The PDK used here is IHP SG13G2 with a modified .lib file: the timing, capacitance and power values were changed, while the .lef, .gds and wire RC files are unchanged. All results below are for the modified .lib, and differ from what the original PDK gives.

<file path="src/rtl/csr_bus_arbiter.sv">
// Two-master CSR bus arbiter: captured pulse master (s0) and stallable master (s1) share one target bus.
// Define CSR_BUS_ARBITER_S0_PRIORITY_EN for fixed s0 priority; otherwise ties are round-robin.
module csr_bus_arbiter #(
   parameter int A_WIDTH    = 5,
   parameter int RD_LATENCY = 1
) (
   input  logic               clk,
   input  logic               reset,

   input  logic [A_WIDTH-1:0] s0_address,
   input  logic               s0_read,
   input  logic               s0_write,
   input  logic [7:0]         s0_writedata,
   output logic [7:0]         s0_readdata,
   output logic               s0_overrun,

   input  logic [A_WIDTH-1:0] s1_address,
   input  logic               s1_read,
   input  logic               s1_write,
   input  logic [7:0]         s1_writedata,
   output logic               s1_waitrequest,
   output logic [7:0]         s1_readdata,
   output logic               s1_readdatavalid,

   output logic [A_WIDTH-1:0] m_address,
   output logic               m_read,
   output logic               m_write,
   output logic [7:0]         m_writedata,
   input  logic [7:0]         m_readdata
);

   // state | meaning
   // IDLE  | no transaction on the target bus; arbitrate
   // ISSUE | one-cycle m_read/m_write strobe for the granted port
   // WAIT  | read in flight; count down to the read-data cycle
   typedef enum logic [1:0] {
      IDLE  = 2'd0,
      ISSUE = 2'd1,
      WAIT  = 2'd2
   } state_t;

   localparam logic [1:0] CNT_INIT = (RD_LATENCY > 0) ? 2'(RD_LATENCY - 1) : 2'd0;

   state_t               state_q;
   logic                 grant_q;
   logic                 last_grant_q;
   logic [1:0]           cnt_q;

   logic                 pend0_q,     pend0_d;
   logic [A_WIDTH-1:0]   p0_addr_q,   p0_addr_d;
   logic [7:0]           p0_data_q,   p0_data_d;
   logic                 p0_wr_q,     p0_wr_d;
   logic                 s0_overrun_q, s0_overrun_d;

   logic [7:0]           s0_readdata_q;
   logic [7:0]           s1_readdata_q;
   logic                 s1_rdv_q;

   logic                 s0_req;
   logic                 s1_req;
   logic                 consume0;
   logic                 issuing;
   logic                 issue_wr;
   logic                 pick_s1;

   assign s0_req   = s0_read | s0_write;
   assign s1_req   = s1_read | s1_write;
   assign issuing  = (state_q == ISSUE);
   assign consume0 = issuing & ~grant_q;
   assign issue_wr = grant_q ? s1_write : p0_wr_q;

   // A new pulse always wins over the held request; it only counts as an
   // overrun if the held one was not being issued in the same cycle.
   always_comb begin
      pend0_d      = pend0_q;
      p0_addr_d    = p0_addr_q;
      p0_data_d    = p0_data_q;
      p0_wr_d      = p0_wr_q;
      s0_overrun_d = s0_overrun_q;
      if (s0_req) begin
         pend0_d   = 1'b1;
         p0_addr_d = s0_address;
         p0_data_d = s0_writedata;
         p0_wr_d   = s0_write;
         if (pend0_q && !consume0) begin
            s0_overrun_d = 1'b1;
         end
      end else if (consume0) begin
         pend0_d = 1'b0;
      end
   end

   always_comb begin
      pick_s1 = s1_req;
      if (pend0_q && s1_req) begin
`ifdef CSR_BUS_ARBITER_S0_PRIORITY_EN
         pick_s1 = 1'b0;
`else
         pick_s1 = ~last_grant_q;
`endif
      end
   end

   always_ff @(posedge clk) begin
      if (reset) begin
         state_q       <= IDLE;
         grant_q       <= 1'b0;
         last_grant_q  <= 1'b1;
         cnt_q         <= 2'd0;
         pend0_q       <= 1'b0;
         p0_addr_q     <= '0;
         p0_data_q     <= 8'd0;
         p0_wr_q       <= 1'b0;
         s0_overrun_q  <= 1'b0;
         s0_readdata_q <= 8'd0;
         s1_readdata_q <= 8'd0;
         s1_rdv_q      <= 1'b0;
      end else begin
         pend0_q      <= pend0_d;
         p0_addr_q    <= p0_addr_d;
         p0_data_q    <= p0_data_d;
         p0_wr_q      <= p0_wr_d;
         s0_overrun_q <= s0_overrun_d;
         s1_rdv_q     <= 1'b0;
         case (state_q)
            IDLE: begin
               if (pend0_q || s1_req) begin
                  grant_q      <= pick_s1;
                  last_grant_q <= pick_s1;
                  state_q      <= ISSUE;
               end
            end
            ISSUE: begin
               if (issue_wr) begin
                  state_q <= IDLE;
               end else if (RD_LATENCY == 0) begin
                  if (grant_q) begin
                     s1_readdata_q <= m_readdata;
                     s1_rdv_q      <= 1'b1;
                  end else begin
                     s0_readdata_q <= m_readdata;
                  end
                  state_q <= IDLE;
               end else begin
                  cnt_q   <= CNT_INIT;
                  state_q <= WAIT;
               end
            end
            WAIT: begin
               if (cnt_q == 2'd0) begin
                  if (grant_q) begin
                     s1_readdata_q <= m_readdata;
                     s1_rdv_q      <= 1'b1;
                  end else begin
                     s0_readdata_q <= m_readdata;
                  end
                  state_q <= IDLE;
               end else begin
                  cnt_q <= cnt_q - 2'd1;
               end
            end
            default: state_q <= IDLE;
         endcase
      end
   end

   assign m_read      = issuing & ~issue_wr;
   assign m_write     = issuing & issue_wr;
   assign m_address   = issuing ? (grant_q ? s1_address   : p0_addr_q) : '0;
   assign m_writedata = issuing ? (grant_q ? s1_writedata : p0_data_q) : 8'd0;

   assign s1_waitrequest   = ~(issuing & grant_q);
   assign s1_readdata      = s1_readdata_q;
   assign s1_readdatavalid = s1_rdv_q;
   assign s0_readdata      = s0_readdata_q;
   assign s0_overrun       = s0_overrun_q;

endmodule

</file>
<file path="config.mk">
export PLATFORM = ihp-sg13g2
export DESIGN_NAME = csr_bus_arbiter
export DESIGN_NICKNAME = d
export VERILOG_FILES = /design/src/rtl/csr_bus_arbiter.sv
export SDC_FILE = /design/constraint.sdc
export NUM_CORES = 1
export LEC_CHECK = 0
export ABC_AREA = 1
export CAP_MARGIN = 30
export CORE_MARGIN = 24
export CORE_UTILIZATION = 61
export DETAILED_ROUTE_END_ITERATION = 6
export DONT_BUFFER_PORTS = 1
export LIB_FILES = /design/modified/sg13g2_stdcell_typ_1p20V_25C.lib
export PLACE_DENSITY = 0.82
export SLEW_MARGIN = 25
export SYNTH_ARGS = -nofsm -noshare
export SYNTH_HDL_FRONTEND = slang
export SYNTH_SLANG_ARGS = --single-unit
</file>
<file path="constraint.sdc">
create_clock -name clk -period 2.05 [get_ports clk]
set_input_delay 0.1025 -clock clk [delete_from_list [all_inputs] [get_ports clk]]
set_output_delay 0.1025 -clock clk [all_outputs]
set_load 0.02 [all_outputs]
</file>
<file path="ihp-sg13g2_excerpts/config.mk">
# Excerpt of ihp-sg13g2/config.mk
# The design's config.mk overrides what is set with ?=.
export DONT_USE_CELLS += \
sg13g2_lgcp_1 \
sg13g2_sighold \
sg13g2_slgcp_1 \
sg13g2_dfrbp_2
export MIN_ROUTING_LAYER    ?= Metal2
export MAX_ROUTING_LAYER    ?= Metal5
</file>
<file path="ihp-sg13g2_excerpts/tech.lef">
# Excerpt of ihp-sg13g2/lef/sg13g2_tech.lef
LAYER Metal1
  TYPE ROUTING ;
  DIRECTION HORIZONTAL ;
  PITCH 0.42 ;
  WIDTH 0.16 ;
END Metal1
LAYER Metal2
  TYPE ROUTING ;
  DIRECTION VERTICAL ;
  PITCH 0.48 ;
  WIDTH 0.20 ;
END Metal2
LAYER Metal3
  TYPE ROUTING ;
  DIRECTION HORIZONTAL ;
  PITCH 0.42 ;
  WIDTH 0.20 ;
END Metal3
LAYER Metal4
  TYPE ROUTING ;
  DIRECTION VERTICAL ;
  PITCH 0.48 ;
  WIDTH 0.20 ;
END Metal4
LAYER Metal5
  TYPE ROUTING ;
  DIRECTION HORIZONTAL ;
  PITCH 0.42 ;
  WIDTH 0.20 ;
END Metal5
# Excerpt of ihp-sg13g2/lef/sg13g2_stdcell.lef
SITE CoreSite
  CLASS CORE ;
  SIZE 0.48 BY 3.78 ;
END CoreSite
</file>
<file path="ihp-sg13g2_excerpts/setRC.tcl">
# Excerpt of ihp-sg13g2/setRC.tcl
# Resistance in kohm and capacitance in pF, per um of wire. Final timing uses extracted values instead.
set_layer_rc -layer Metal2 -resistance 2.53519E-03 -capacitance 1.69121E-04
set_layer_rc -layer Metal3 -resistance 1.54329E-03 -capacitance 1.82832E-04
set_layer_rc -layer Metal4 -resistance 6.31424E-04 -capacitance 1.66454E-04
set_layer_rc -layer Metal5 -resistance 6.84051E-04 -capacitance 8.57431E-05
set_wire_rc -signal -resistance 2.07259E-03 -capacitance 1.73072E-04
set_wire_rc -clock -resistance 2.48603E-03 -capacitance 1.44812E-04
</file>
<file path="ihp-sg13g2_excerpts/modified/cells.lib">
/* modified .lib (not the original values) */
/* Excerpt of the modified library that the flow read. It holds, for a selection of cell families,
   the type with the most instances after synthesis of run 1. Some cells of the worst setup path
   after layout of run 1 are included. Delay tables are given for some arcs of that path, cut to the
   rows and columns near its slews and loads. Of an arc's conditions, only those that set its delay
   on the path are kept. Further tables are examples, with their first few index points only. Other
   cells, attributes and tables are omitted. */
/* /design/modified/sg13g2_stdcell_typ_1p20V_25C.lib (modified) */
library (sg13g2_stdcell_typ_1p20V_25C) {
  delay_model : table_lookup;
  capacitive_load_unit (1,pf);
  leakage_power_unit : "1pW";
  time_unit : "1ns";
  voltage_unit : "1V";
  input_threshold_pct_fall : 50;
  input_threshold_pct_rise : 50;
  nom_voltage : 1.2;
  output_threshold_pct_fall : 50;
  output_threshold_pct_rise : 50;
  slew_lower_threshold_pct_fall : 20;
  slew_lower_threshold_pct_rise : 20;
  slew_upper_threshold_pct_fall : 80;
  slew_upper_threshold_pct_rise : 80;
  power_lut_template (POWER_7x7ds1) {
    variable_1 : input_transition_time;
    variable_2 : total_output_net_capacitance;
  }
  lu_table_template (TIMING_DELAY_7x7ds1) {
    variable_1 : input_net_transition;
    variable_2 : total_output_net_capacitance;
  }
  power_lut_template (passive_POWER_7x1ds1) {
    variable_1 : input_transition_time;
  }
  cell (sg13g2_a21oi_1) {
    area : 9.072;
    cell_leakage_power : 183.163;
    pin (Y) {
      direction : "output";
      function : "!((A1*A2)+B1)";
      max_capacitance : 0.3;
      timing () {
        related_pin : "A1";
        timing_sense : negative_unate;
        timing_type : combinational;
        cell_rise (TIMING_DELAY_7x7ds1) {
          index_1 ("0.0186, 0.0966, 0.174");
          index_2 ("0.001, 0.0234");
          values ( \
            "0.0858457, 0.327026", \
            "0.132945, 0.386426", \
            "0.158728, 0.436367" \
          );
        }
      }
      internal_power () {
        related_pin : "B1";
        rise_power (POWER_7x7ds1) {
          index_1 ("0.0186, 0.0966");
          index_2 ("0.001, 0.0234");
          values ( \
            "0.00171973, 0.00206285", \
            "0.00167415, 0.00187201" \
          );
        }
      }
    }
    pin (A1) {
      direction : "input";
      capacitance : 0.00277281;
    }
    pin (A2) {
      direction : "input";
      capacitance : 0.00280553;
    }
    pin (B1) {
      direction : "input";
      capacitance : 0.00264803;
    }
  }
  cell (sg13g2_and2_1) {
    area : 9.072;
    cell_leakage_power : 140.362;
    pin (X) {
      direction : "output";
      function : "(A*B)";
      max_capacitance : 0.3;
      timing () {
        related_pin : "A";
        timing_sense : positive_unate;
        timing_type : combinational;
        cell_rise (TIMING_DELAY_7x7ds1) {
          index_1 ("0.0186, 0.0966, 0.174");
          index_2 ("0.001, 0.0234, 0.039");
          values ( \
            "0.130606, 0.266112, 0.352206", \
            "0.19402, 0.331443, 0.417388", \
            "0.235634, 0.374684, 0.461075" \
          );
        }
      }
    }
    pin (A) {
      direction : "input";
      capacitance : 0.00221203;
    }
    pin (B) {
      direction : "input";
      capacitance : 0.00220642;
    }
  }
  cell (sg13g2_buf_1) {
    area : 7.2576;
    cell_leakage_power : 116.936;
    pin (X) {
      direction : "output";
      function : "A";
      max_capacitance : 0.3;
    }
    pin (A) {
      direction : "input";
      capacitance : 0.00230866;
    }
  }
  cell (sg13g2_buf_2) {
    area : 9.072;
    pin (X) {
      direction : "output";
      function : "A";
      max_capacitance : 0.6;
      timing () {
        related_pin : "A";
        timing_sense : positive_unate;
        timing_type : combinational;
        cell_rise (TIMING_DELAY_7x7ds1) {
          index_1 ("0.0186, 0.0966, 0.174");
          index_2 ("0.001, 0.0468, 0.078");
          values ( \
            "0.0734495, 0.165325, 0.222657", \
            "0.122496, 0.215787, 0.273056", \
            "0.15423, 0.249462, 0.306819" \
          );
        }
      }
    }
    pin (A) {
      direction : "input";
      capacitance : 0.00267165;
    }
  }
  cell (sg13g2_dfrbpq_1) {
    area : 48.9888;
    cell_leakage_power : 755.564;
    pin (Q) {
      direction : "output";
      function : "IQ";
      max_capacitance : 0.3;
    }
    pin (CLK) {
      direction : "input";
      capacitance : 0.00265889;
      internal_power () {
        rise_power (passive_POWER_7x1ds1) {
          index_1 ("0.0186, 0.0966");
          values ( \
            "0.00916884, 0.00884821" \
          );
        }
      }
    }
    pin (D) {
      direction : "input";
      capacitance : 0.00136284;
    }
    pin (RESET_B) {
      direction : "input";
      capacitance : 0.00488319;
    }
    ff (IQ,IQN) {
      clear : "RESET_B'";
      clocked_on : "CLK";
      next_state : "D";
    }
  }
  cell (sg13g2_dfrbpq_2) {
    area : 50.8032;
    pin (Q) {
      direction : "output";
      function : "IQ";
      max_capacitance : 0.6;
      timing () {
        related_pin : "CLK";
        timing_sense : non_unate;
        timing_type : rising_edge;
        cell_fall (TIMING_DELAY_7x7ds1) {
          index_1 ("0.0186, 0.0966");
          index_2 ("0.001, 0.0468");
          values ( \
            "0.273545, 0.375837", \
            "0.335172, 0.437345" \
          );
        }
      }
    }
    pin (CLK) {
      direction : "input";
      capacitance : 0.0026679;
    }
    pin (D) {
      direction : "input";
      capacitance : 0.00136635;
    }
    pin (RESET_B) {
      direction : "input";
      capacitance : 0.00492549;
    }
    ff (IQ,IQN) {
      clear : "RESET_B'";
      clocked_on : "CLK";
      next_state : "D";
    }
  }
  cell (sg13g2_inv_1) {
    area : 5.4432;
    cell_leakage_power : 80.0141;
    pin (Y) {
      direction : "output";
      function : "!(A)";
      max_capacitance : 0.3;
    }
    pin (A) {
      direction : "input";
      capacitance : 0.00295347;
    }
  }
  cell (sg13g2_inv_4) {
    area : 10.8864;
    pin (Y) {
      direction : "output";
      function : "!(A)";
      max_capacitance : 1.2;
      timing () {
        related_pin : "A";
        timing_sense : negative_unate;
        timing_type : combinational;
        cell_rise (TIMING_DELAY_7x7ds1) {
          index_1 ("0.0186, 0.0966, 0.174");
          index_2 ("0.001, 0.0936");
          values ( \
            "0.0243966, 0.123238", \
            "0.0453564, 0.185163", \
            "0.0554375, 0.234096" \
          );
        }
      }
    }
    pin (A) {
      direction : "input";
      capacitance : 0.0115577;
    }
  }
  cell (sg13g2_mux2_1) {
    area : 18.144;
    cell_leakage_power : 285.753;
    pin (X) {
      direction : "output";
      function : "(!S*A0)+(S*A1)";
      max_capacitance : 0.3;
      timing () {
        related_pin : "A0";
        timing_sense : positive_unate;
        timing_type : combinational;
        cell_rise (TIMING_DELAY_7x7ds1) {
          index_1 ("0.0186, 0.0966, 0.174");
          index_2 ("0.001, 0.0234, 0.039");
          values ( \
            "0.0909821, 0.172309, 0.223429", \
            "0.13188, 0.213591, 0.264821", \
            "0.159711, 0.24245, 0.293845" \
          );
        }
      }
    }
    pin (A0) {
      direction : "input";
      capacitance : 0.00236347;
    }
    pin (A1) {
      direction : "input";
      capacitance : 0.00245192;
    }
    pin (S) {
      direction : "input";
      capacitance : 0.00429276;
    }
  }
  cell (sg13g2_nand2_2) {
    area : 10.8864;
    pin (Y) {
      direction : "output";
      function : "!(A*B)";
      max_capacitance : 0.6;
      timing () {
        related_pin : "B";
        timing_sense : negative_unate;
        timing_type : combinational;
        cell_fall (TIMING_DELAY_7x7ds1) {
          index_1 ("0.0186, 0.0966, 0.174");
          index_2 ("0.001, 0.0468");
          values ( \
            "0.0670796, 0.26637", \
            "0.114711, 0.340306", \
            "0.141453, 0.403406" \
          );
        }
      }
    }
    pin (A) {
      direction : "input";
      capacitance : 0.00536796;
    }
    pin (B) {
      direction : "input";
      capacitance : 0.0054846;
    }
  }
  cell (sg13g2_nand3_1) {
    area : 9.072;
    cell_leakage_power : 145.599;
    pin (Y) {
      direction : "output";
      function : "!(A*B*C)";
      max_capacitance : 0.3;
      timing () {
        related_pin : "C";
        timing_sense : negative_unate;
        timing_type : combinational;
        cell_fall (TIMING_DELAY_7x7ds1) {
          index_1 ("0.0186, 0.0966, 0.174");
          index_2 ("0.001, 0.0234");
          values ( \
            "0.114302, 0.385026", \
            "0.165786, 0.447526", \
            "0.199778, 0.500366" \
          );
        }
      }
    }
    pin (A) {
      direction : "input";
      capacitance : 0.00276458;
    }
    pin (B) {
      direction : "input";
      capacitance : 0.00288911;
    }
    pin (C) {
      direction : "input";
      capacitance : 0.00286;
    }
  }
  cell (sg13g2_nor2_1) {
    area : 7.2576;
    cell_leakage_power : 176.627;
    pin (Y) {
      direction : "output";
      function : "!(A+B)";
      max_capacitance : 0.3;
      timing () {
        related_pin : "A";
        timing_sense : negative_unate;
        timing_type : combinational;
        cell_rise (TIMING_DELAY_7x7ds1) {
          index_1 ("0.0186, 0.0966, 0.174");
          index_2 ("0.001, 0.0234, 0.039");
          values ( \
            "0.0834763, 0.344105, 0.522765", \
            "0.130565, 0.40604, 0.585301", \
            "0.156151, 0.46008, 0.641628" \
          );
        }
      }
    }
    pin (A) {
      direction : "input";
      capacitance : 0.00243254;
    }
    pin (B) {
      direction : "input";
      capacitance : 0.00233525;
    }
  }
  cell (sg13g2_o21ai_1) {
    area : 9.072;
    cell_leakage_power : 277.342;
    pin (Y) {
      direction : "output";
      function : "!((A1+A2)*B1)";
      max_capacitance : 0.3;
      timing () {
        related_pin : "B1";
        timing_sense : negative_unate;
        timing_type : combinational;
        when : "(!A1 * A2)";
        cell_rise (TIMING_DELAY_7x7ds1) {
          index_1 ("0.0186, 0.0966, 0.174");
          index_2 ("0.001, 0.0234");
          values ( \
            "0.0403654, 0.159949", \
            "0.0769877, 0.226774", \
            "0.0962689, 0.282513" \
          );
        }
      }
      internal_power () {
        related_pin : "B1";
        rise_power (POWER_7x7ds1) {
          index_1 ("0.0186, 0.0966");
          index_2 ("0.001, 0.0234");
          values ( \
            "0.000966638, 0.00125977", \
            "0.000879099, 0.00112505" \
          );
        }
      }
    }
    pin (A1) {
      direction : "input";
      capacitance : 0.00273096;
    }
    pin (A2) {
      direction : "input";
      capacitance : 0.00270589;
    }
    pin (B1) {
      direction : "input";
      capacitance : 0.0025998;
    }
  }
  cell (sg13g2_or2_1) {
    area : 9.072;
    cell_leakage_power : 212.556;
    pin (X) {
      direction : "output";
      function : "(A+B)";
      max_capacitance : 0.3;
      timing () {
        related_pin : "A";
        timing_sense : positive_unate;
        timing_type : combinational;
        cell_rise (TIMING_DELAY_7x7ds1) {
          index_1 ("0.0186, 0.0966, 0.174");
          index_2 ("0.001, 0.0234");
          values ( \
            "0.103715, 0.225107", \
            "0.172096, 0.294452", \
            "0.216194, 0.34015" \
          );
        }
      }
    }
    pin (A) {
      direction : "input";
      capacitance : 0.0025675;
    }
    pin (B) {
      direction : "input";
      capacitance : 0.002389;
    }
  }
  cell (sg13g2_tiehi) {
    area : 7.2576;
    cell_leakage_power : 74.3246;
    pin (L_HI) {
      direction : "output";
      function : "1";
    }
  }
}
</file>
# results with the modified .lib
==> Yosys cells after proc, flatten, opt, wreduce, memory -nomap -nowiden <==
Index checks and enable logic that the tools add are counted.
{ "classes": {"add_sub_neg": 1, "n_eq_ne": 6, "n_mux": 16, "bitwise": 12, "n_reduce_logical": 15} }
{ "ops": {"columns": ["cell", "n"], "rows": [
  ["$mux W8", 2],
  ["$mux W2", 5],
  ["$mux W5", 2],
  ["$reduce_and A3 Y1", 3],
  ["$ne A2 B2 Y1 const B", 4],
  ["$not A1 Y1", 6],
  ["$pmux W2 S3", 1],
  ["$reduce_and A2 Y1", 3],
  ["$mux W1", 5],
  ["$and A1 B1 Y1", 4],
  ["$logic_not A2 Y1", 2],
  ["$pmux W2 S2", 1],
  ["$reduce_bool A2 Y1", 2],
  ["$reduce_or A3 Y1", 1],
  ["$eq A2 B1 Y1 const B", 1],
  ["$eq A2 B2 Y1 const B", 1],
  ["$logic_and A1 B1 Y1", 2],
  ["$or A1 B1 Y1", 2],
  ["$sub A2 B1 Y2 const B", 1],
  ["$logic_not A1 Y1", 1],
  ["$logic_or A1 B1 Y1", 1]
]} }
{ "word_totals": {"regBits": 39} }

==> Depth between registers and ports, before layout <==
Gate-level depths: netlist of run 1.
{ "logic_depth": {"word_depth": 5, "depth_mapped": 7, "depth_no_buf": 7} }

==> Least setup slack after synthesis of run 1 <==
No wires, ideal clock.
{ "synth_path": {"path_kind": "reg2reg", "start": "register state_q[1]", "end": "register s1_readdata_q[7] (netlist: s1_readdata[7])", "arrival_time_ns": 1.193, "path_slack_ns": 0.636, "stages_incl_launch_ff": 8, "cell_sequence": "dfrbpq_1 -> inv_4 -> nor2_2 -> nand3_1 -> buf_4 -> buf_8 -> o21ai_1 -> a21oi_1"} }
{ "synth_between": {"elab_chain_cells": 2} }
{ "synth_rtl": {"columns": ["item", "line_no", "source"], "rows": [
  ["from (decl)", "44", "state_t state_q;"],
  ["from (signal assigned)", "106", "state_q <= IDLE;"],
  ["from (signal assigned)", "130", "state_q <= ISSUE;"],
  ["from (signal assigned)", "135", "state_q <= IDLE;"],
  ["$eq A2 B2 Y1", "125", "case (state_q)"],
  ["$reduce_and A3 Y1 (no source line)", null, null],
  ["to (signal assigned)", "138", "s1_readdata_q <= m_readdata;"],
  ["to (signal assigned)", "152", "s1_readdata_q <= m_readdata;"],
  ["to (decl)", "56", "logic [7:0] s1_readdata_q;"]
]} }
No other way between the ends.
A chain may end at the register's enable or synchronous reset.

==> Worst setup path after layout of run 1 <==
{ "layout_path": {"start": "register state_q[1]", "end": "output m_address[2]"} }
{ "layout_between": {"elab_chain_cells": 2} }
{ "layout_rtl": {"columns": ["item", "line_no", "source"], "rows": [
  ["$eq A2 B1 Y1", "68", "assign issuing = (state_q == ISSUE);"],
  ["$mux W5", "169", "assign m_address = issuing ? (grant_q ? s1_address : p0_addr_q) : '0;"],
  ["to (decl)", "25", "output logic [A_WIDTH-1:0] m_address,"]
]} }
No other way between the ends.

==> Use of the excerpt's cells after synthesis of run 1 <==
{ "synth_cell_usage": {"columns": ["lib_cell", "n", "area_um2"], "rows": [
  ["o21ai_1", 46, 417.3],
  ["dfrbpq_1", 39, 1910.6],
  ["inv_1", 34, 185.1],
  ["a21oi_1", 33, 299.4],
  ["nand3_1", 17, 154.2],
  ["nor2_1", 10, 72.6],
  ["buf_1", 7, 50.8],
  ["nand2_2", 2, 21.8],
  ["buf_2", 2, 18.1],
  ["mux2_1", 1, 18.1],
  ["inv_4", 1, 10.9],
  ["and2_1", 1, 9.1],
  ["or2_1", 1, 9.1],
  ["tiehi", 1, 7.3],
  ["types not in the excerpt (8)", 16, 183.3],
  ["all cells", 211, 3367.5]
]} }

==> Worst setup path after layout of run 1, arc by arc <==
Loads are pin plus wire capacitance. Wire resistance can move a delay away from a plain table lookup.
{ "layout_launch": {"path_kind": "reg2out", "launch_clock_arrival_ns": 0.2968} }
{ "layout_arcs": {"columns": ["lib_cell", "arc", "edge_in_out", "input_wire_delay_ns", "input_slew_ns", "fanout", "output_load_pF", "arc_delay_ns"], "rows": [
  ["dfrbpq_2", "CLK to Q", "rise to fall", 0.0000, 0.0505, 2, 0.0169, 0.3342],
  ["inv_4", "A to Y", "fall to rise", 0.0003, 0.0636, 2, 0.0125, 0.0516],
  ["nand2_2", "B to Y", "rise to fall", 0.0001, 0.0403, 3, 0.0189, 0.1611],
  ["inv_4", "A to Y", "fall to rise", 0.0002, 0.1472, 6, 0.0284, 0.1008],
  ["buf_2", "A to X", "rise to rise", 0.0004, 0.0812, 6, 0.0226, 0.1566],
  ["buf_2", "A to X", "rise to rise", 0.0002, 0.0748, 6, 0.0230, 0.1532],
  ["nand3_1", "C to Y", "rise to fall", 0.0003, 0.0756, 1, 0.0050, 0.2021],
  ["o21ai_1", "B1 to Y", "fall to rise", 0.0000, 0.1402, 1, 0.0042, 0.1120],
  ["buf_2", "A to X", "rise to rise", 0.0000, 0.1339, 1, 0.0257, 0.1884]
]} }
{ "layout_capture": {"arrival_time_ns": 1.7590, "t_required_ns": 1.9475, "path_slack_ns": 0.1885} }

# results with the modified .lib
==> results by group, run 1 <==
Setup path
  – Max Fanout on Critical Path: 6
  – Crit Reg-Reg Endpoint: s0_readdata[2]
  – CP arrival: 1760 ps
  – WS Path Type: flip-flop to output port
  – Crit path launch type: flip-flop
  – FF-to-FF setup slack: 270 ps
  – R2R Path Start: state_q[1]
  – Crit path capture type: output port
  – WP data required: 1950 ps
  – R2R cell count: 6

Detailed routing
  – Via count: 1,552
  – DR iter-0 viols: 88
  – WL Metal4: 73 um
  – Drt wl/cell: 24.1 um
  – Metal2 wire length: 3710 um
  – DR vias/cell: 5.43
  – First-pass DRT Iterations: 4
  – Routed WL: 6900 um
  – Antenna Violating Nets Remaining: 0
  – DRC viols: 0
  – Routed wl Metal3: 3110 um

Die
  – DIE HEIGHT: 122 um
  – Number of well taps: 0
  – I/O pins: 74
  – Core area: 0.00531 sq mm
  – Row count: 19
  – Initial core utilization: 0.634
  – Die width: 122 um
  – Total die area: 0.0150 sq mm

Synth
  – Yosys top cell area share: 0.567
  – Synth area leaders: dfrbpq_1, o21ai_1, a21oi_1
  – Yosys cell types: 22
  – Post-Syn Instances: 211
  – Synth warn: 1
  – Mapped Avg Cell Area: 16.0 sq um
  – Yosys top cell by area: dfrbpq_1
  – #FFs+latches synth: 39
  – Post-Syn Area: 0.00337 sq mm
  – Sequential share of the synthesized area: 0.567

Finish
  – Share of layout cells above drive strength 1: 0.0874
  – Util after Layout: 0.746
  – Finished Cell Area: 0.00396 sq mm
  – Multi-input gate area: 0.00109 sq mm
  – N_diodes: 0
  – Final #Nets: 327
  – Layout area overhead: 17.6%
  – Fill cells: 261
  – Sequential Area: 0.00192 sq mm

Run
  – Maxcap violations: 0

Power
  – PwrDens: 327 mW/mm^2
  – Peak supply drop: 0.00307 V
  – Static Leak: 139 nW

Timing
  – Max Clock Freq: 537 MHz
  – Pins Over Slew Limit: 0
  – Pins over their fanout limit: 0
  – Fin crit share: 0.908
  – TNS Setup: 0 ps
  – Tmin final: 1860 ps
  – Final setup fails: 0
  – Slew @ Worst Pin: 361 ps
  – Relative slew slack: 0.856
  – RSZ-0062 raised after global routing: no
  – Final hold vios: 0
  – Fin worst setup slack: 188 ps
  – Clock skew: 4.25 ps

Clock tree
  – H-Tree Depth: 3
  – TritonCTS clock tree: done
  – Max Root-Sink Buffers: 2
  – Clock Latency Late Sink: 300 ps
  – CTS sink count: 39
  – Clk pin slew, worst setup/hold paths: 50 ps
  – CTS buffer count: 9
  – Root Driver: buf_4

Placement
  – Post-place setup slack: 282 ps
  – Cell Area, Placed: 0.00375 sq mm
  – HPWL after DPL: 5670 um
  – Gpl congestion: 0.523
  – Port bufs: 0

GRT
  – GRT Resource Usage Total: 0.0665
  – GRT overflow: 0
  – Wire length of the first global-routing pass: 10,400 um
  – Vias in the first global route: 1,557
  – Largest net degree at the start of global routing: 9
  – Antenna violations before repair: 0

Min path
  – Worst min-delay path startpoint: m_readdata[3]
  – HP Class: input pin to flip-flop
  – WHS Endpoint: s1_readdata[3]
  – Min-Delay Path Depth: 2

Status
  – Status: completed
Yosys cell counts:
library cell / n
buf_4: 3
tiehi: 1
nor2_2: 1
dfrbpq_1: 39
or2_1: 1
nand2_2: 2
a21oi_1: 33
nand2b_1: 1
mux2_1: 1
buf_1: 7
nand3_1: 17
nand3b_1: 1
buf_8: 2
nor2_1: 10
inv_2: 1
nor3_1: 1
o21ai_1: 46
inv_4: 1
inv_1: 34
buf_2: 2
and2_1: 1
nand2_1: 6
flip-flops by register name, indices dropped and copies added (netlist names), 2 cells and up:
name,flops
state_q,2
s1_readdata,8
s0_readdata,8
cnt_q,2
p0_data_q,8
p0_addr_q,5
worst max-delay path, stage by stage (launching register included):
cell	delay (ps)
dfrbpq_2	330
inv_4	50
nand2_2	160
inv_4	100
buf_2	160
buf_2	150
nand3_1	200
o21ai_1	110
buf_2	190
per-layer routing:
metal | global-route usage | part of all wire
Metal2 | 0.170 | 0.54
Metal3 | 0.104 | 0.45
Metal4 | 0 | 0.011
Metal5 | 0 | 0
kinds of logic after synthesis:
family | count (synthesis) | synth area share
AO/OA/AOI/OAI | 79 | 0.213
buffers and inverters | 50 | 0.108
flip-flops | 39 | 0.567
multiplexers | 1 | 0.00539
other | 1 | 0.00216
AND/OR/NAND/NOR | 41 | 0.105
cells in the final DEF (no fill, tap or decap):
cell type,n
o21ai_1,46
tiehi,39
dfrbpq_1,36
inv_1,34
a21oi_1,33
buf_1,32
nand3_1,17
nor2_1,10
buf_4,9
buf_2,8
nand2_1,6
dfrbpq_2,3
inv_4,2
nand2_2,2
dlygate4sd3_1,2
mux2_1,1
and2_1,1
nor2_2,1
nand2b_1,1
nor3_1,1
nand3b_1,1
or2_1,1
per-stage QoR:
step	hold slack, ps	power, mW	instances
global placement	201	1.04	271
CTS	5.39	1.30	282
global route	27.0	1.36	286
finish	50.0	1.30	286
floorplan	196	1.01	249
detailed placement	204	1.04	271
worst max-delay path by stage:
stage / end / from / cells past startpoint
2_1_floorplan: s1_readdata[7] / state_q[1] / 7
3_3_place_gp: s0_readdata[6] / state_q[1] / 6
5_1_grt: m_address[2] / state_q[1] / 8
4_1_cts: m_writedata[6] / state_q[0] / 6
3_5_place_dp: s0_readdata[2] / state_q[1] / 6
6_report: m_address[2] / state_q[1] / 8
power by group:
part	switching, mW	internal (mW)
Sequential	0.0236	0.893
Clock	0.156	0.0998
Combinational	0.0942	0.0294
layout make-up:
class                   count  share of cell area
flip-flops and latches     39               0.484
multi-input cells         121               0.274
repair buffers             41              0.0829
tie cells                  39              0.0715
inverters                  36              0.0522
clock buffers              10              0.0353
repair_timing:
action                                  in CTS  in global routing
pin swaps                                    0                  2
resized for setup                            1                  9
setup buffers                                0                  3
endpoints found under the setup margin       1                 13
endpoints found under the hold margin        7                  1
hold buffers                                 1                  1
Note: power is estimated with default switching activity, not from simulation.
==> run 2, diff against run 1 <==
- REMOVE_ABC_BUFFERS: unset -> 1
# results with the modified .lib
==> run 2 against run 1 <==
Effect of this change:
- maximum frequency decreased by 0.98%
- combinational power about the same
- global-route usage decreased by 0.38 points
- clock-buffer cell count unchanged
- register-to-register slack improved by 90 ps
- via count decreased by 3.6%
- critical path type unchanged
- critical endpoint is now m_writedata[6]
==> results by group, run 2 (synthesized netlist as in run 1, its figures left out) <==
Status
  – Status: completed

Setup path
  – Worst setup path endpoint: m_writedata[6]
  – R2R Path Start: state_q[1]
  – WS Path Type: flip-flop to output port
  – Crit path from: state_q[1]
  – Crit path launch type: flip-flop
  – Crit Reg-Reg Endpoint: s1_readdata[0]
  – WP data required: 1950 ps
  – CP arrival: 1780 ps
  – FF-to-FF setup slack: 360 ps
  – Crit path capture type: output port
  – Max Fanout on Critical Path: 8
  – R2R cell count: 7

Detailed routing
  – Routed wl Metal3: 3180 um
  – Drt wl/cell: 23.4 um
  – First-pass DRT Iterations: 4
  – Max layer used: Metal4
  – Metal2 wire length: 3430 um
  – Antenna Violating Nets Remaining: 0
  – Via count: 1,496
  – WL Metal4: 78 um
  – Routed WL: 6680 um
  – DRC viols: 0
  – DR iter-0 viols: 91
  – DR vias/cell: 5.23

Clock tree
  – Clock Latency Late Sink: 300 ps
  – Max Root-Sink Buffers: 2
  – Root Driver: buf_4
  – TritonCTS clock tree: done
  – CTS sink count: 39
  – H-Tree Depth: 3
  – CTS buffer count: 9
  – Clk pin slew, worst setup/hold paths: 50 ps

Timing
  – Fin crit share: 0.917
  – Relative slew slack: 0.840
  – Hold slack: 43.4 ps
  – Pins Over Slew Limit: 0
  – Final setup fails: 0
  – TNS Setup: 0 ps
  – Max Clock Freq: 532 MHz
  – Final hold vios: 0
  – Clock skew: 3.22 ps
  – Pins over their fanout limit: 0
  – Slew @ Worst Pin: 400 ps
  – Tmin final: 1880 ps

Run
  – Maxcap violations: 0

Finish
  – Finished Cell Area: 0.00396 sq mm
  – Most frequent cells in the layout: o21ai_1, dfrbpq_1, tiehi
  – Final #Nets: 327
  – Layout area overhead: 17.6%
  – Share of layout cells above drive strength 1: 0.0874
  – N_diodes: 0
  – Fill cells: 239
  – Most common cell after layout, fill and taps aside: o21ai_1

Power
  – Peak supply drop: 0.00253 V
  – Total chip power: 1.29 mW
  – Static Leak: 144 nW
  – PwrDens: 326 mW/mm^2

GRT
  – GRT Resource Usage Total: 0.0627
  – GRT overflow: 0
  – Largest net degree at the start of global routing: 9
  – Vias in the first global route: 1,512
  – Antenna violations before repair: 0
  – Wire length of the first global-routing pass: 9840 um

Placement
  – HPWL after DPL: 5530 um
  – Gpl congestion: 0.533
  – Cell Area, Placed: 0.00374 sq mm
  – Port bufs: 0

Die
  – Core area: 0.00531 sq mm
  – DIE HEIGHT: 122 um
  – Number of well taps: 0
  – Row count: 19
  – I/O pins: 74
  – Total die area: 0.0150 sq mm
  – Die width: 122 um
  – Initial core utilization: 0.634

Min path
  – HP Class: input pin to flip-flop
==> run 2: cell types whose count changed in the layout (fill, tap and decap cells not counted) <==
cell | before | now
dfrbpq_1 | 36 | 39
buf_1 | 32 | 29
buf_2 | 8 | 11
dfrbpq_2 | 3 | 0
==> run 2: cell type report <==
class	instances	area, sq um	share of cell area
sequential	39	1910	0.482
multi-input combinational	121	1090	0.274
timing repair buffer	41	334	0.0843
tie	39	283	0.0715
inverter	36	207	0.0522
clock buffer	10	140	0.0353
==> run 2: worst max-delay path: stages (launching register included) <==
cell	delay [ps]
dfrbpq_1	340
inv_4	60
nand2_2	160
inv_4	100
buf_2	150
buf_2	170
nand3_1	210
o21ai_1	110
buf_2	180
==> run 2: how the worst min path moves through the flow <==
| stage | from | to | slack (ps) | cells past startpoint |
|---|---|---|---|---|
| after floorplan | reset | grant_q | 200 | 1 |
| after global placement | reset | pend0_q | 200 | 1 |
| after detailed placement | reset | pend0_q | 210 | 1 |
| after CTS | m_readdata[7] | s0_readdata[7] | 40 | 2 |
| after global routing | s0_writedata[2] | p0_data_q[2] | 30 | 2 |
| final | m_readdata[0] | s0_readdata[0] | 40 | 2 |
==> run 2: what timing repair did <==
action                                 CTS  global route
setup buffers                            0             4
setup endpoints to repair                0            11
hold buffers                             2             0
endpoints found under the hold margin    7             0
gates resized for setup                  0             9
==> run 2: metrics by stage <==
| stage | worst slack (ps) | util | instances |
|---|---|---|---|
| after global placement | 419 | 0.705 | 270 |
| after detailed placement | 363 | 0.705 | 270 |
| final | 170 | 0.746 | 286 |
| after CTS | 41.2 | 0.737 | 282 |
| after global routing | -5.82 | 0.746 | 286 |
| after floorplan | -68.6 | - | 235 |
==> run 2: layer usage <==
layer	vias to the layer above	global-route usage
Metal5	-	0
Metal4	0	0
Metal3	15	0.100
Metal2	642	0.158
Metal1	839	-
==> run 2: power by group <==
part           switching, mW  internal (mW)
Combinational         0.0920         0.0300
Clock                  0.156         0.0997
Sequential            0.0229          0.892
Total                  0.271           1.02
==> run 3, diff against run 2 <==
- CORE_UTILIZATION: 61 -> 64
- PLACE_DENSITY: 0.82 -> 0.85
- clock period: 2.05 -> 2.3 ns (I/O delays scaled with it)
# results with the modified .lib
==> run 3 against run 2 <==
Effect of this change:
- first-iteration DRC count shrank 41%
- critical path type unchanged
- largest power group unchanged
- clock skew is essentially flat
- cell area decreased by 3.8%
==> results by group, run 3 (synthesized netlist as in run 1, its figures left out) <==
Status
  – Status: completed

Finish
  – N_diodes: 0
  – Share of layout cells above drive strength 1: 0.0597
  – Final #Nets: 309
  – Layout area overhead: 13.1%
  – Most frequent cells in the layout: o21ai_1, dfrbpq_1, tiehi
  – Most common cell after layout, fill and taps aside: o21ai_1
  – Fill cells: 227

Setup path
  – Crit path from: state_q[1]
  – Delay-heaviest family, CP: compound AO/OA/AOI/OAI gates
  – Crit path capture type: output port
  – Crit Reg-Reg Endpoint: s1_readdata[6]
  – Max Fanout on Critical Path: 8
  – CP arrival: 1880 ps
  – WS Path Type: flip-flop to output port
  – Worst-path cell chain: inv_4, nand2_2, inv_2, nand2_2, buf_1, o21ai_1
  – R2R cell count: 6
  – FF-to-FF setup slack: 500 ps
  – WP data required: 2180 ps
  – Number of cells on the critical path: 6
  – Critical-path top delay cell: o21ai_1
  – Worst setup path endpoint: m_address[3]
  – R2R Path Start: state_q[1]
  – Critical path's largest stage delay: 430 ps
  – Top cell by count, worst path: nand2_2
  – CP bufs+invs: 3
  – Crit path launch type: flip-flop

Detailed routing
  – Routed wl Metal3: 2800 um
  – Antenna Violating Nets Remaining: 0
  – Via count: 1,446
  – DRC viols: 0
  – Max layer used: Metal4
  – First-pass DRT Iterations: 4
  – DR iter-0 viols: 54
  – DR vias/cell: 5.40
  – Metal2 wire length: 3770 um
  – Drt wl/cell: 24.7 um
  – Routed WL: 6620 um
  – WL Metal4: 59 um

Timing
  – RSZ-0062 raised after global routing: no
  – TNS Setup: 0 ps
  – Final hold vios: 0
  – Clock skew: 3.60 ps
  – Pins Over Slew Limit: 0
  – Max Clock Freq: 501 MHz
  – Relative slew slack: 0.793
  – Final setup fails: 0
  – Pins over their fanout limit: 0
  – Fin crit share: 0.869
  – Slew @ Worst Pin: 518 ps
  – Tmin final: 2000 ps

Power
  – PwrDens: 300 mW/mm^2
  – Static Leak: 121 nW
  – Total chip power: 1.14 mW
  – Peak supply drop: 0.00260 V

Placement
  – Port bufs: 0
  – Gpl congestion: 0.538
  – HPWL after DPL: 5540 um

Die
  – Row count: 18
  – Total die area: 0.0145 sq mm
  – Core area: 0.00493 sq mm
  – Number of well taps: 0
  – Initial core utilization: 0.683
  – I/O pins: 74
  – DIE HEIGHT: 121 um
  – Die width: 121 um

Clock tree
  – CTS sink count: 39
  – Max Root-Sink Buffers: 2
  – Clock Latency Late Sink: 290 ps
  – CTS buffer count: 9
  – Root Driver: buf_4
  – Clk pin slew, worst setup/hold paths: 50 ps
  – TritonCTS clock tree: done
  – H-Tree Depth: 3

GRT
  – Largest net degree at the start of global routing: 9
  – Vias in the first global route: 1,493
  – Wire length of the first global-routing pass: 9960 um
  – GRT Resource Usage Total: 0.0633
  – GRT overflow: 0
  – Antenna violations before repair: 0

Min path
  – HP Class: input pin to flip-flop

Run
  – Maxcap violations: 0
[run 3: changes by cell type in the layout (fill, tap and decap cells not counted)]
cell,previous run,this run
buf_1,29,20
inv_4,2,1
inv_2,0,1
buf_2,11,2
[run 3: final cells by class]
| cell class | count | area (sq um) | share of cell area |
|---|---|---|---|
| clock buffers | 10 | 140 | 0.0367 |
| repair buffers | 23 | 187 | 0.0490 |
| tie cells | 39 | 283 | 0.0743 |
| inverters | 36 | 203 | 0.0533 |
| multi-input cells | 121 | 1090 | 0.285 |
| flip-flops and latches | 39 | 1910 | 0.501 |
[run 3: worst reg2reg max path: cells and delay by family (launching register included)]
kind / cells / stage delay (ps)
buffers and inverters: 2 / 350
AOI/OAI and AO/OA: 2 / 300
and+or+nand+nor: 2 / 570
DFF: 1 / 360
[run 3: metrics by stage]
stage,setup slack [ps],area (sq um),hold slack (ps),utilization,std cells
final,302,3810,68.1,0.773,268
after global routing,84.9,3810,62.3,0.773,268
after CTS,203,3810,59.3,0.772,268
after detailed placement,519,3640,217,0.737,256
after global placement,660,3640,214,0.737,256
after floorplan,181,3480,208,-,235
[run 3: routing by layer]
metal / vias to the layer above / GRT usage
Metal1: 800 / -
Metal3: 17 / 0.0981
Metal5: - / 0
Metal4: 0 / 0
Metal2: 629 / 0.163
[run 3: worst min-delay path by stage]
stage	to	start	cells past startpoint	slack, ps
after global placement	pend0_q	reset	1	210
after global routing	s0_readdata[5]	m_readdata[5]	2	60
after detailed placement	pend0_q	reset	1	220
after CTS	s0_readdata[5]	m_readdata[5]	2	60
final	s1_readdata[5]	m_readdata[5]	2	70
after floorplan	grant_q	reset	1	210
[run 3: power breakdown]
| part | internal (mW) | switching (mW) |
|---|---|---|
| combinational | 0.0209 | 0.0805 |
| sequential | 0.795 | 0.0203 |
| clock | 0.0890 | 0.137 |
| total | 0.905 | 0.238 |
[run 3: what timing repair did]
| action | CTS | global route |
|---|---|---|
| setup endpoints to repair | 0 | 2 |
| hold buffers | 2 | 0 |
| gates resized for setup | 0 | 1 |
| setup buffers | 0 | 0 |
| endpoints found under the hold margin | 7 | 0 |
